$ cat config.mk
export PLATFORM = asap7
export DESIGN_NAME = seq_mult_param
export DESIGN_NICKNAME = d
export VERILOG_FILES = /design/src/rtl/seq_mult_param.sv
export SDC_FILE = /design/constraint.sdc
export NUM_CORES = 1
export LEC_CHECK = 0
export BUFFER_PORTS_ARGS = -buffer_cell BUFx2_ASAP7_75t_R
export CAP_MARGIN = 40
export CORE_ASPECT_RATIO = 0.8
export CORE_MARGIN = 2
export CORE_UTILIZATION = 35
export CORNER = TC
export DETAILED_ROUTE_END_ITERATION = 10
export PLACE_DENSITY = 0.56
export SLEW_MARGIN = 15
export SYNTH_ARGS = -nofsm -noshare
export SYNTH_HDL_FRONTEND = slang
export SYNTH_SLANG_ARGS = --single-unit
$ cat constraint.sdc
# times in ps, capacitances in fF
create_clock -name clk -period 500 [get_ports clk]
set_input_delay 75 -clock clk [delete_from_list [all_inputs] [get_ports clk]]
set_output_delay 75 -clock clk [all_outputs]
set_load 2 [all_outputs]
$ cat src/rtl/seq_mult_param.sv
// Parametrised sequential shift-add multiplier: one partial product per clock,
// runtime signed/unsigned mode, start/busy/done handshake, product held until next accept.
module seq_mult_param #(
    parameter int unsigned WIDTH = 8,
    parameter int unsigned CNT_W = $clog2(WIDTH) + 1
) (
    input  logic                 clk,
    input  logic                 resetn,
    input  logic                 start,
    input  logic                 signed_mode,
    input  logic [WIDTH-1:0]     a,
    input  logic [WIDTH-1:0]     b,
    output logic                 busy,
    output logic                 done,
    output logic [2*WIDTH-1:0]   product
);

    typedef enum logic [1:0] {
        IDLE,
        CALC,
        DONE
    } state_t;

    state_t state, state_next;

    logic [2*WIDTH-1:0] acc;
    logic [2*WIDTH-1:0] mcand;
    logic [2*WIDTH-1:0] addend;
    logic [2*WIDTH-1:0] acc_next;
    logic [WIDTH-1:0]   mreg;
    logic [CNT_W-1:0]   count;
    logic               mode_q;
    logic               accept;
    logic               last_step;

    always_ff @(posedge clk or negedge resetn) begin
        if (!resetn) begin
            state <= IDLE;
        end else begin
            state <= state_next;
        end
    end

    always_comb begin
        state_next = state;
        busy       = 1'b0;
        done       = 1'b0;
        case (state)
            IDLE: begin
                if (start) begin
                    state_next = CALC;
                end
            end
            CALC: begin
                busy = 1'b1;
                if (last_step) begin
                    state_next = DONE;
                end
            end
            DONE: begin
                done       = 1'b1;
                state_next = start ? CALC : IDLE;
            end
            default: state_next = IDLE;
        endcase
    end

    // The multiplier's top bit carries weight -2^(W-1) in signed mode, so the last step subtracts.
    always_comb begin
        accept    = start && ((state == IDLE) || (state == DONE));
        last_step = (count == CNT_W'(WIDTH - 1));
        addend    = mreg[0] ? mcand : '0;
        acc_next  = (last_step && mode_q) ? (acc - addend) : (acc + addend);
    end

    always_ff @(posedge clk or negedge resetn) begin
        if (!resetn) begin
            acc     <= '0;
            mcand   <= '0;
            mreg    <= '0;
            count   <= '0;
            mode_q  <= 1'b0;
            product <= '0;
        end else if (accept) begin
            acc    <= '0;
            count  <= '0;
            mreg   <= b;
            mcand  <= signed_mode ? {{WIDTH{a[WIDTH-1]}}, a} : {{WIDTH{1'b0}}, a};
            mode_q <= signed_mode;
        end else if (state == CALC) begin
            acc   <= acc_next;
            count <= count + CNT_W'(1);
            mcand <= mcand << 1;
            mreg  <= mreg >> 1;
            if (last_step) begin
                product <= acc_next;
            end
        end
    end

endmodule
==> flow_metrics.tcl, run 1 <==
set metrics [dict create \
    gpl.final_weighted_congestion 0.584 \
    starting_density_of_the_core_pct 36.2 \
    asyncSetResetFlopFracSynth_pct 100 \
    grt_remaining_overflow 0 \
    iteration_0_drc_count_of_the_detailed_router 193 \
    largest_net_degree_at_the_start_of_global_routing 36 \
    outcome "complete, no violations" \
    grt_setup_unrepaired "false" \
    synth_seq_area_share_pct 34.9 \
    core_area_sq_um 189 \
    finalCritPeriodShare_pct 95.8 \
    horizontal_die_dimension_microns 19.6 \
    dieArea_sq_um 324 \
    via_count_of_the_first_global_routing_pass 4567 \
    place_worst_setup_slack_ps 23.4 \
    clock-skew-final_ps 4.45 \
    detailed_routing_wirelength_on_m2_microns 713 \
    postCtsSetupRepairBufs 0 \
    synth-warning-count 1 \
    post_cts.resized_instances 0 \
    post_synthesis_mean_instance_area_sq_um 0.135 \
    num-nets-final 624 \
    drive_above_1_share_pct 31.4 \
    timing_worst_slew_pin_value_ps 173 \
    rr_worst_depth 12 \
    postRouteAntennaNets 0 \
    tritoncts "built" \
    placement.io_buffers 37 \
    finalCriticalPeriod_ps 479 \
    via_count 5293 \
    worst_ep_arrival_time_ps 525 \
    clkTransAtPathRegs_ps 22 \
    drt_drc_violations_left 0 \
    layout_setup_ws_ps 21.0 \
    cp_max_fo 5 \
    dr_wl_m3_microns 656 \
    r2r_start "count[2]$_DFFE_PN0P_" \
    die-height_microns 16.5 \
    clkLatencyLatePin_ps 64 \
    pin_count 38 \
    synth.lib_cells_used.distinct 43 \
    m4_routed_length_microns 226 \
    route.detailed.vias_per_inst 7.58 \
    cts-root-buf "BUFx4_ASAP7_75t_R" \
    synth-seq-cells 63 \
    timing.critical_path.from_type "register" \
    antenna_cells 0 \
    drv_slew 0 \
    postCtsHoldBufs 0 \
    rr_endpoint "product[14]$_DFFE_PN0P_" \
    layout-area-overhead-vs-synth_pct 13.1 \
    post_dp_hpwl_mm 1.21 \
    timing.fmax_mhz 2090 \
    timing.hold.worst.class "in -> async" \
    r2r_setup_slack_ps 21 \
    cts.path.max_buffers 2 \
    cts-htree-levels 3 \
    setup_viol_count_final 0 \
    criticalPathCategory "reg -> reg" \
    most_used_dff_post_synth "DFFASRHQNx1_ASAP7_75t_R" \
    synth_cells 506 \
    drv.max_cap_violation_count 0 \
    cts_buffers 9 \
    kind_of_end_point_of_the_critical_path "register" \
    hold_viol 0 \
    wire_length_of_the_first_global_routing_pass_mm 2.49 \
    routed_wirelength_mm 1.61 \
    clock_sinks 63 \
    synthesis.area_sq_um 68.4 \
    max-slew-margin-rel_pct 46.1 \
    tns_ps 0 \
    num_rows 45 \
    grt_use_total_pct 6.05 \
    detail_route.first_pass.iterations 4 \
    avgRoutedWirePerCell_microns 2.31 \
    cp.required_ps 546 \
]
==> critical path: stages, from the launching register on <==
cell	delay, ps
DFFASRHQNx1_ASAP7_75t_R	80
OR3x2_ASAP7_75t_R	50
OR3x1_ASAP7_75t_R	45
AO21x1_ASAP7_75t_R	26
AO21x1_ASAP7_75t_R	25
FAx1_ASAP7_75t_R	35
MAJx2_ASAP7_75t_R	38
MAJx2_ASAP7_75t_R	27
OA211x2_ASAP7_75t_R	30
OR2x2_ASAP7_75t_R	19
AO221x1_ASAP7_75t_R	37
XNOR2x1_ASAP7_75t_R	28
AO21x1_ASAP7_75t_R	21
==> synthesized netlist by cell type (2+ instances only) <==
| cell | instances | share of area [%] |
|---|---|---|
| AO32x2_ASAP7_75t_R | 2 | 0.38 |
| AND3x1_ASAP7_75t_R | 12 | 1.5 |
| BUFx4f_ASAP7_75t_R | 3 | 0.51 |
| OA21x2_ASAP7_75t_R | 27 | 4.0 |
| OA31x2_ASAP7_75t_R | 2 | 0.64 |
| BUFx2_ASAP7_75t_R | 24 | 2.6 |
| NAND3x1_ASAP7_75t_R | 5 | 1.2 |
| DFFASRHQNx1_ASAP7_75t_R | 63 | 35 |
| NOR2x1_ASAP7_75t_R | 18 | 2.3 |
| OR4x1_ASAP7_75t_R | 12 | 1.8 |
| OR3x1_ASAP7_75t_R | 12 | 1.5 |
| XOR2x2_ASAP7_75t_R | 5 | 1.2 |
| XNOR2x1_ASAP7_75t_R | 4 | 1.0 |
| XNOR2x2_ASAP7_75t_R | 18 | 4.2 |
| AOI21x1_ASAP7_75t_R | 11 | 1.9 |
| AO211x2_ASAP7_75t_R | 4 | 1.4 |
| AND4x1_ASAP7_75t_R | 8 | 1.2 |
| OA22x2_ASAP7_75t_R | 2 | 0.43 |
| AO31x2_ASAP7_75t_R | 2 | 0.68 |
| BUFx6f_ASAP7_75t_R | 2 | 0.43 |
| OAI21x1_ASAP7_75t_R | 16 | 2.7 |
| AO221x1_ASAP7_75t_R | 4 | 0.85 |
| OAI22x1_ASAP7_75t_R | 3 | 0.64 |
| AOI221x1_ASAP7_75t_R | 3 | 0.90 |
| NOR3x1_ASAP7_75t_R | 3 | 0.70 |
| AO32x1_ASAP7_75t_R | 26 | 4.4 |
| NAND2x1_ASAP7_75t_R | 29 | 3.7 |
| AND5x1_ASAP7_75t_R | 4 | 0.68 |
| BUFx3_ASAP7_75t_R | 3 | 0.38 |
| AO21x1_ASAP7_75t_R | 60 | 7.7 |
| AO22x1_ASAP7_75t_R | 2 | 0.38 |
| AND2x2_ASAP7_75t_R | 25 | 3.2 |
| OA211x2_ASAP7_75t_R | 10 | 1.7 |
| INVx1_ASAP7_75t_R | 52 | 3.3 |
| MAJx2_ASAP7_75t_R | 9 | 1.7 |
| OR2x2_ASAP7_75t_R | 10 | 1.3 |
| OR5x1_ASAP7_75t_R | 5 | 0.85 |
==> layout make-up <==
| type | instances | area (sq um) |
|---|---|---|
| sequential | 63 | 23.9 |
| multi-input combinational | 357 | 39.6 |
| timing repair buffer | 56 | 4.36 |
| fill | 957 | 112 |
| inverter | 53 | 2.33 |
| clock buffer | 14 | 1.62 |
| clock inverter | 2 | 0.146 |
| tie | 63 | 2.76 |
| tap | 90 | 2.62 |
==> cells in the final DEF (no fill, tap or decap), types with 2 or more instances in the layout <==
master and n:
OAI22x1_ASAP7_75t_R 3, AO221x1_ASAP7_75t_R 4, AO31x2_ASAP7_75t_R 2, INVx1_ASAP7_75t_R 52, AOI221x1_ASAP7_75t_R 3, NAND2x1_ASAP7_75t_R 29
AO22x1_ASAP7_75t_R 2, XNOR2x1_ASAP7_75t_R 4, AND4x1_ASAP7_75t_R 8, OA22x2_ASAP7_75t_R 2, MAJx2_ASAP7_75t_R 9, OA211x2_ASAP7_75t_R 10
OA21x2_ASAP7_75t_R 27, OAI21x1_ASAP7_75t_R 16, OR3x1_ASAP7_75t_R 12, XNOR2x2_ASAP7_75t_R 18, OR2x2_ASAP7_75t_R 10, BUFx8_ASAP7_75t_R 2
BUFx2_ASAP7_75t_R 39, INVx3_ASAP7_75t_R 2, OR4x1_ASAP7_75t_R 12, AO211x2_ASAP7_75t_R 4, AO32x1_ASAP7_75t_R 26, AOI21x1_ASAP7_75t_R 11
BUFx3_ASAP7_75t_R 19, AO32x2_ASAP7_75t_R 2, DFFASRHQNx1_ASAP7_75t_R 63, AND3x1_ASAP7_75t_R 12, OR5x1_ASAP7_75t_R 5, AND5x1_ASAP7_75t_R 4
TIEHIx1_ASAP7_75t_R 63, NOR2x1_ASAP7_75t_R 18, BUFx4_ASAP7_75t_R 9, OA31x2_ASAP7_75t_R 2, NOR3x1_ASAP7_75t_R 2, NAND3x1_ASAP7_75t_R 5
AND2x2_ASAP7_75t_R 25, XOR2x2_ASAP7_75t_R 5, AO21x1_ASAP7_75t_R 60
==> metrics by stage <==
| stage | area, sq um | cells | util [%] | hold WS [ps] |
|---|---|---|---|---|
| after floorplan | 71.2 | 568 | - | 53.8 |
| after global placement | 75.6 | 682 | 40.0 | 58.4 |
| after detailed placement | 75.6 | 682 | 40.0 | 57.3 |
| after CTS | 77.3 | 698 | 40.9 | 31.3 |
| after global routing | 77.3 | 698 | 40.9 | 28.7 |
| final | 77.3 | 698 | 40.9 | 31.1 |
==> cells by family after synthesis <==
| family | Yosys count | synth area share (%) |
|---|---|---|
| XOR/XNOR | 27 | 6.42 |
| AO/OA/AOI/OAI | 176 | 29.2 |
| other | 1 | 0.0640 |
| adder cells (fa/ha/maj) | 10 | 2.03 |
| AND/OR/NAND/NOR | 144 | 20.1 |
| buffers and inverters | 85 | 7.29 |
| flip-flops | 63 | 34.9 |
==> routing by layer <==
metal  part of all wire (%)  GRT usage (%)  vias to the layer above
M7                        0              0                        -
M6                        0              0                        0
M5                     0.99           1.05                        0
M4                       14           2.91                       15
M3                       41           9.81                      375
M2                       44           16.0                     2964
M1                        -              -                     1939
==> registers in the layout (all words and copies together) (netlist names) <==
| register | flops |
|---|---|
| state | 2 |
| acc | 16 |
| mcand | 16 |
| product | 16 |
| mode_q | 1 |
| count | 4 |
| mreg | 8 |
==> worst max-delay path by stage <==
stage | start | to | slack [ps] | depth (start not counted)
6_report | count[2]$_DFFE_PN0P_ | product[14]$_DFFE_PN0P_ | 21 | 12
5_1_grt | mreg[0]$_DFFE_PN0P_ | acc[15]$_DFFE_PN0P_ | 4 | 11
4_1_cts | count[2]$_DFFE_PN0P_ | product[14]$_DFFE_PN0P_ | 22 | 12
3_5_place_dp | mreg[0]$_DFFE_PN0P_ | acc[14]$_DFFE_PN0P_ | 23 | 10
3_3_place_gp | count[2]$_DFFE_PN0P_ | product[14]$_DFFE_PN0P_ | 28 | 12
2_1_floorplan | mode_q$_DFFE_PN0P_ | acc[14]$_DFFE_PN0P_ | 4 | 14
Power of run 1 is left out: the tool's default activity adds up to more than one toggle a clock period on the data nets, which glitch-free logic cannot reach.
==> run 2: changes to the inputs <==
Settings changed: REMOVE_ABC_BUFFERS from default to 1, TNS_END_PERCENT from default to 1.
==> flow_metrics.tcl, run 2 (synthesis gave the netlist of run 1 again) <==
set metrics [dict create \
    number_of_filler_cells_placed_in_the_layout 959 \
    setup_viol_count_final 0 \
    cts_buffers 9 \
    grt_setup_unrepaired "false" \
    cts-htree-levels 3 \
    post_dp_hpwl_mm 1.15 \
    max-slew-margin-rel_pct 56.7 \
    timing.critical_path.buf_inv 0 \
    via_count_of_the_first_global_routing_pass 4614 \
    cp_max_fo 9 \
    cts.path.max_buffers 2 \
    drv.max_cap_violation_count 0 \
    postRouteAntennaNets 0 \
    timing.hold.worst.class "in -> async" \
    drv_slew 0 \
    avgRoutedWirePerCell_microns 2.28 \
    postCtsSetupRepairBufs 0 \
    regArea_sq_um 23.9 \
    clkTransAtPathRegs_ps 26 \
    timing_worst_slew_pin_value_ps 138 \
    dpl_cell_area_sq_um 75.5 \
    critical_path.slowest_cell "DFFASRHQNx1_ASAP7_75t_R" \
    detail_route.first_pass.iterations 4 \
    wire_length_of_the_first_global_routing_pass_mm 2.47 \
    clkLatencyLatePin_ps 66 \
    via_count 5291 \
    finalCritPeriodShare_pct 97.7 \
    largest_net_degree_at_the_start_of_global_routing 38 \
    clock-skew-final_ps 5.23 \
    criticalPathCategory "reg -> reg" \
    die-height_microns 16.5 \
    timing.hold.ws_ps 24.3 \
    outcome "complete, no violations" \
    area_taken_by_multi_input_logic_gates_sq_um 39.5 \
    grt_remaining_overflow 0 \
    placement.io_buffers 37 \
    drt_drc_violations_left 0 \
    clock_sinks 63 \
    fin_area_sq_um 77.3 \
    dieArea_sq_um 324 \
    layout_top_registers "acc: 16 flops, mcand: 16 flops, product: 16 flops" \
    num_rows 45 \
    kind_of_end_point_of_the_critical_path "register" \
    worst_ep_arrival_time_ps 537 \
    route.detailed.vias_per_inst 7.59 \
    iteration_0_drc_count_of_the_detailed_router 132 \
    timing.fmax_mhz 2050 \
    pin_count 38 \
    tritoncts "built" \
    critical_path.cell_chain "OR3x2 > OR3x2 > AO21x1 > AO21x1 > FAx1 > MAJx2 > MAJx2 > OA211x2 > OR2x2 > AO221x1 > XNOR2x1 > AO21x1" \
    timing.critical_path.from_type "register" \
    horizontal_die_dimension_microns 19.6 \
    core_area_sq_um 189 \
    cp.required_ps 548 \
    grt_use_total_pct 5.95 \
    finalCriticalPeriod_ps 489 \
    starting_density_of_the_core_pct 36.2 \
    critical_path.top_delay_family "compound AO/OA/AOI/OAI gates" \
    most-common-layout-cells "DFFASRHQNx1_ASAP7_75t_R, TIEHIx1_ASAP7_75t_R, AO21x1_ASAP7_75t_R, INVx1_ASAP7_75t_R, BUFx2_ASAP7_75t_R" \
    cts-root-buf "BUFx4_ASAP7_75t_R" \
    cell_type_with_the_highest_occurrence_count_on_the_critical_path "AO21x1_ASAP7_75t_R" \
    gpl.final_weighted_congestion 0.561 \
    drive_above_1_share_pct 31.3 \
    routed_wirelength_mm 1.59 \
    layout-area-overhead-vs-synth_pct 13.0 \
    antenna_cells 0 \
    critical_path.max_stage_delay_ps 76 \
    hold_viol 0 \
    num-nets-final 623 \
]
-- run 2: changes by cell type in the layout (fill, tap and decap cells not counted), moves of 2 or more --
| cell | previous run | this run |
|---|---|---|
| BUFx8_ASAP7_75t_R | 2 | 0 |
| INVx5_ASAP7_75t_R | 0 | 3 |
| BUFx2_ASAP7_75t_R | 39 | 37 |
| BUFx3_ASAP7_75t_R | 19 | 17 |
-- run 2: worst reg2reg max path, stage by stage, from the launching register on --
cell,delay [ps]
DFFASRHQNx1_ASAP7_75t_R,76
OR3x2_ASAP7_75t_R,49
OR3x2_ASAP7_75t_R,53
AO21x1_ASAP7_75t_R,27
AO21x1_ASAP7_75t_R,25
FAx1_ASAP7_75t_R,37
MAJx2_ASAP7_75t_R,39
MAJx2_ASAP7_75t_R,28
OA211x2_ASAP7_75t_R,31
OR2x2_ASAP7_75t_R,20
AO221x1_ASAP7_75t_R,37
XNOR2x1_ASAP7_75t_R,29
AO21x1_ASAP7_75t_R,21
-- run 2: cell type report --
class,instances,share of cell area (%)
Clock buffer,9,1.19
Clock inverter,7,1.15
Inverter,53,3.02
Multi-Input combinational cell,357,51.1
Sequential cell,63,30.9
Tap cell,90,3.40
Tie cell,63,3.57
Timing Repair Buffer,55,5.68
-- run 2: metrics by stage --
| step | cells | setup slack, ps | TNS [ps] | utilization (%) |
|---|---|---|---|---|
| after floorplan | 536 | -60.7 | -667 | - |
| after global placement | 681 | 15.3 | 0 | 39.9 |
| after detailed placement | 681 | 11.7 | 0 | 39.9 |
| after CTS | 697 | 5.57 | 0 | 40.9 |
| after global routing | 697 | 0.294 | 0 | 40.9 |
| final | 697 | 11.3 | 0 | 40.9 |
-- run 2: timing repair --
item | CTS | global route
hold buffers | 0 | 0
endpoints found under the setup margin | 0 | 2
resized for setup | 0 | 1
-- run 2: metal layers --
metal / track usage [%] / routed length [microns]
M7: 0 / 0
M6: 0 / 0
M5: 1.31 / 31
M4: 1.91 / 136
M3: 10.7 / 710
M2: 15.1 / 714
-- run 2: final timing paths --
| kind | slack (ps) | start | to | cells after the start |
|---|---|---|---|---|
| hold / removal | 24 | resetn | product[14]$_DFFE_PN0P_ | 1 |
| min in group clk | 27 | b[0] | mreg[0]$_DFFE_PN0P_ | 2 |
| max in group asynchronous | 358 | resetn | acc[1]$_DFFE_PN0P_ | 2 |
| setup / recovery | 11 | count[2]$_DFFE_PN0P_ | product[14]$_DFFE_PN0P_ | 12 |
| setup reg to reg | 11 | count[2]$_DFFE_PN0P_ | product[14]$_DFFE_PN0P_ | 12 |
| hold reg to reg | 58 | acc[1]$_DFFE_PN0P_ | acc[1]$_DFFE_PN0P_ | 1 |
Power of run 2 is left out for the same reason.
==> run 3: changes to the inputs <==
Settings changed: PLACE_DENSITY 0.56 to default.
==> flow_metrics.tcl, run 3 (synthesis gave the netlist of run 1 again) <==
set metrics [dict create \
    core_area_sq_um 189 \
    place_worst_setup_slack_ps 12.3 \
    num_rows 45 \
    cp-startpoint "count[2]$_DFFE_PN0P_" \
    finalCriticalPeriod_ps 487 \
    postRouteAntennaNets 0 \
    grt_use_total_pct 5.96 \
    wire_length_of_the_first_global_routing_pass_mm 2.49 \
    criticalPathCategory "reg -> reg" \
    kind_of_end_point_of_the_critical_path "register" \
    cts-root-buf "BUFx4_ASAP7_75t_R" \
    routed_wirelength_mm 1.58 \
    pin_count 38 \
    detail_route.first_pass.iterations 4 \
    outcome "complete, no violations" \
    route.detailed.vias_per_inst 7.58 \
    timing.fmax_mhz 2050 \
    most-common-layout-cells "DFFASRHQNx1_ASAP7_75t_R, TIEHIx1_ASAP7_75t_R, AO21x1_ASAP7_75t_R, INVx1_ASAP7_75t_R, BUFx2_ASAP7_75t_R" \
    layout_top_registers "acc: 16 flops, mcand: 16 flops, product: 16 flops" \
    number_of_filler_cells_placed_in_the_layout 968 \
    drv_slew 0 \
    iteration_0_drc_count_of_the_detailed_router 110 \
    timing_worst_slew_pin_value_ps 189 \
    r2r_start "count[2]$_DFFE_PN0P_" \
    cts.path.max_buffers 2 \
    num-nets-final 622 \
    layout-area-overhead-vs-synth_pct 12.5 \
    drive_above_1_share_pct 31.2 \
    hold_start "b[0]" \
    die-height_microns 16.5 \
    post_dp_hpwl_mm 1.16 \
    cts_buffers 9 \
    clock_sinks 63 \
    worst_ep_arrival_time_ps 534 \
    finalCritPeriodShare_pct 97.3 \
    m4_routed_length_microns 164 \
    horizontal_die_dimension_microns 19.6 \
    timing.critical_path.from_type "register" \
    clock-skew-final_ps 5.61 \
    grt_remaining_overflow 0 \
    detailed_routing_wirelength_on_m2_microns 662 \
    avgRoutedWirePerCell_microns 2.27 \
    clkTransAtPathRegs_ps 26 \
    grt_setup_unrepaired "false" \
    cp_max_fo 9 \
    max-slew-margin-rel_pct 41.1 \
    dieArea_sq_um 324 \
    cts-htree-levels 3 \
    drt_drc_violations_left 0 \
    drv.max_cap_violation_count 0 \
    timing.hold.worst.class "in -> reg" \
    via_count 5274 \
    hold_viol 0 \
    dr_wl_m3_microns 718 \
    cp.required_ps 547 \
    postCtsHoldBufs 0 \
    tns_ps 0 \
    via_count_of_the_first_global_routing_pass 4830 \
    tritoncts "built" \
    antenna_cells 0 \
    starting_density_of_the_core_pct 36.2 \
    layout_setup_ws_ps 13.3 \
    placement.io_buffers 37 \
    setup_viol_count_final 0 \
    largest_net_degree_at_the_start_of_global_routing 40 \
    gpl.final_weighted_congestion 0.567 \
    clkLatencyLatePin_ps 66 \
]
## run 3: cell count changes in the layout (fill, tap and decap cells not counted), sizes merged
cell / previous run / this run
BUF: 64 / 63
CKINVDC: 1 / 0
INV: 59 / 60
## run 3: final cells by class
| class | count | area, sq um | share of cell area, % |
|---|---|---|---|
| multi-input cells | 357 | 39.5 | 51.3 |
| flip-flops and latches | 63 | 23.9 | 31.0 |
| repair buffers | 54 | 4.24 | 5.51 |
| tie cells | 63 | 2.76 | 3.58 |
| well taps | 90 | 2.62 | 3.41 |
| inverters | 53 | 2.33 | 3.03 |
| clock buffers | 9 | 0.919 | 1.19 |
| clock inverters | 7 | 0.700 | 0.909 |
## run 3: layer usage
metal  global-route usage [%]  part of all wire, %
M2                       14.5                   42
M3                       11.2                   45
M4                       2.03                   10
M5                       1.30                  2.2
M6                          0                    0
M7                          0                    0
## run 3: path summary, 6_finish.rpt
kind,end,slack (ps),depth (start not counted)
max in group asynchronous,acc[2]$_DFFE_PN0P_,353,2
worst max register to register,product[14]$_DFFE_PN0P_,13,12
worst max-delay path,product[14]$_DFFE_PN0P_,13,12
min in group asynchronous,product[12]$_DFFE_PN0P_,33,1
worst min-delay path,mreg[0]$_DFFE_PN0P_,28,2
worst min register to register,acc[1]$_DFFE_PN0P_,59,1
## run 3: worst max-delay path, cell delays in order, from the launching register on
cell and delay [ps]:
DFFASRHQNx1_ASAP7_75t_R 77, OR3x2_ASAP7_75t_R 49, OR3x2_ASAP7_75t_R 52, AO21x1_ASAP7_75t_R 27, AO21x1_ASAP7_75t_R 25, FAx1_ASAP7_75t_R 35, MAJx2_ASAP7_75t_R 38, MAJx2_ASAP7_75t_R 27
OA211x2_ASAP7_75t_R 31, OR2x2_ASAP7_75t_R 20, AO221x1_ASAP7_75t_R 36, XNOR2x1_ASAP7_75t_R 28, AO21x1_ASAP7_75t_R 21
## run 3: per-stage QoR
| stage | area, sq um | instances | util, % | hold slack, ps |
|---|---|---|---|---|
| after floorplan | 68.5 | 536 | - | 53.8 |
| after global placement | 75.3 | 680 | 39.9 | 58.7 |
| after detailed placement | 75.3 | 680 | 39.9 | 59.3 |
| after CTS | 76.9 | 696 | 40.7 | 24.5 |
| after global routing | 77.0 | 696 | 40.7 | 24.4 |
| final | 77.0 | 696 | 40.7 | 28.1 |
## run 3: repair_timing
item / CTS / global route
setup endpoints to repair: 0 / 1
endpoints found under the hold margin: 0 / 0
setup buffers: 0 / 0
gates resized for setup: 0 / 1
Power of run 3 is left out for the same reason.
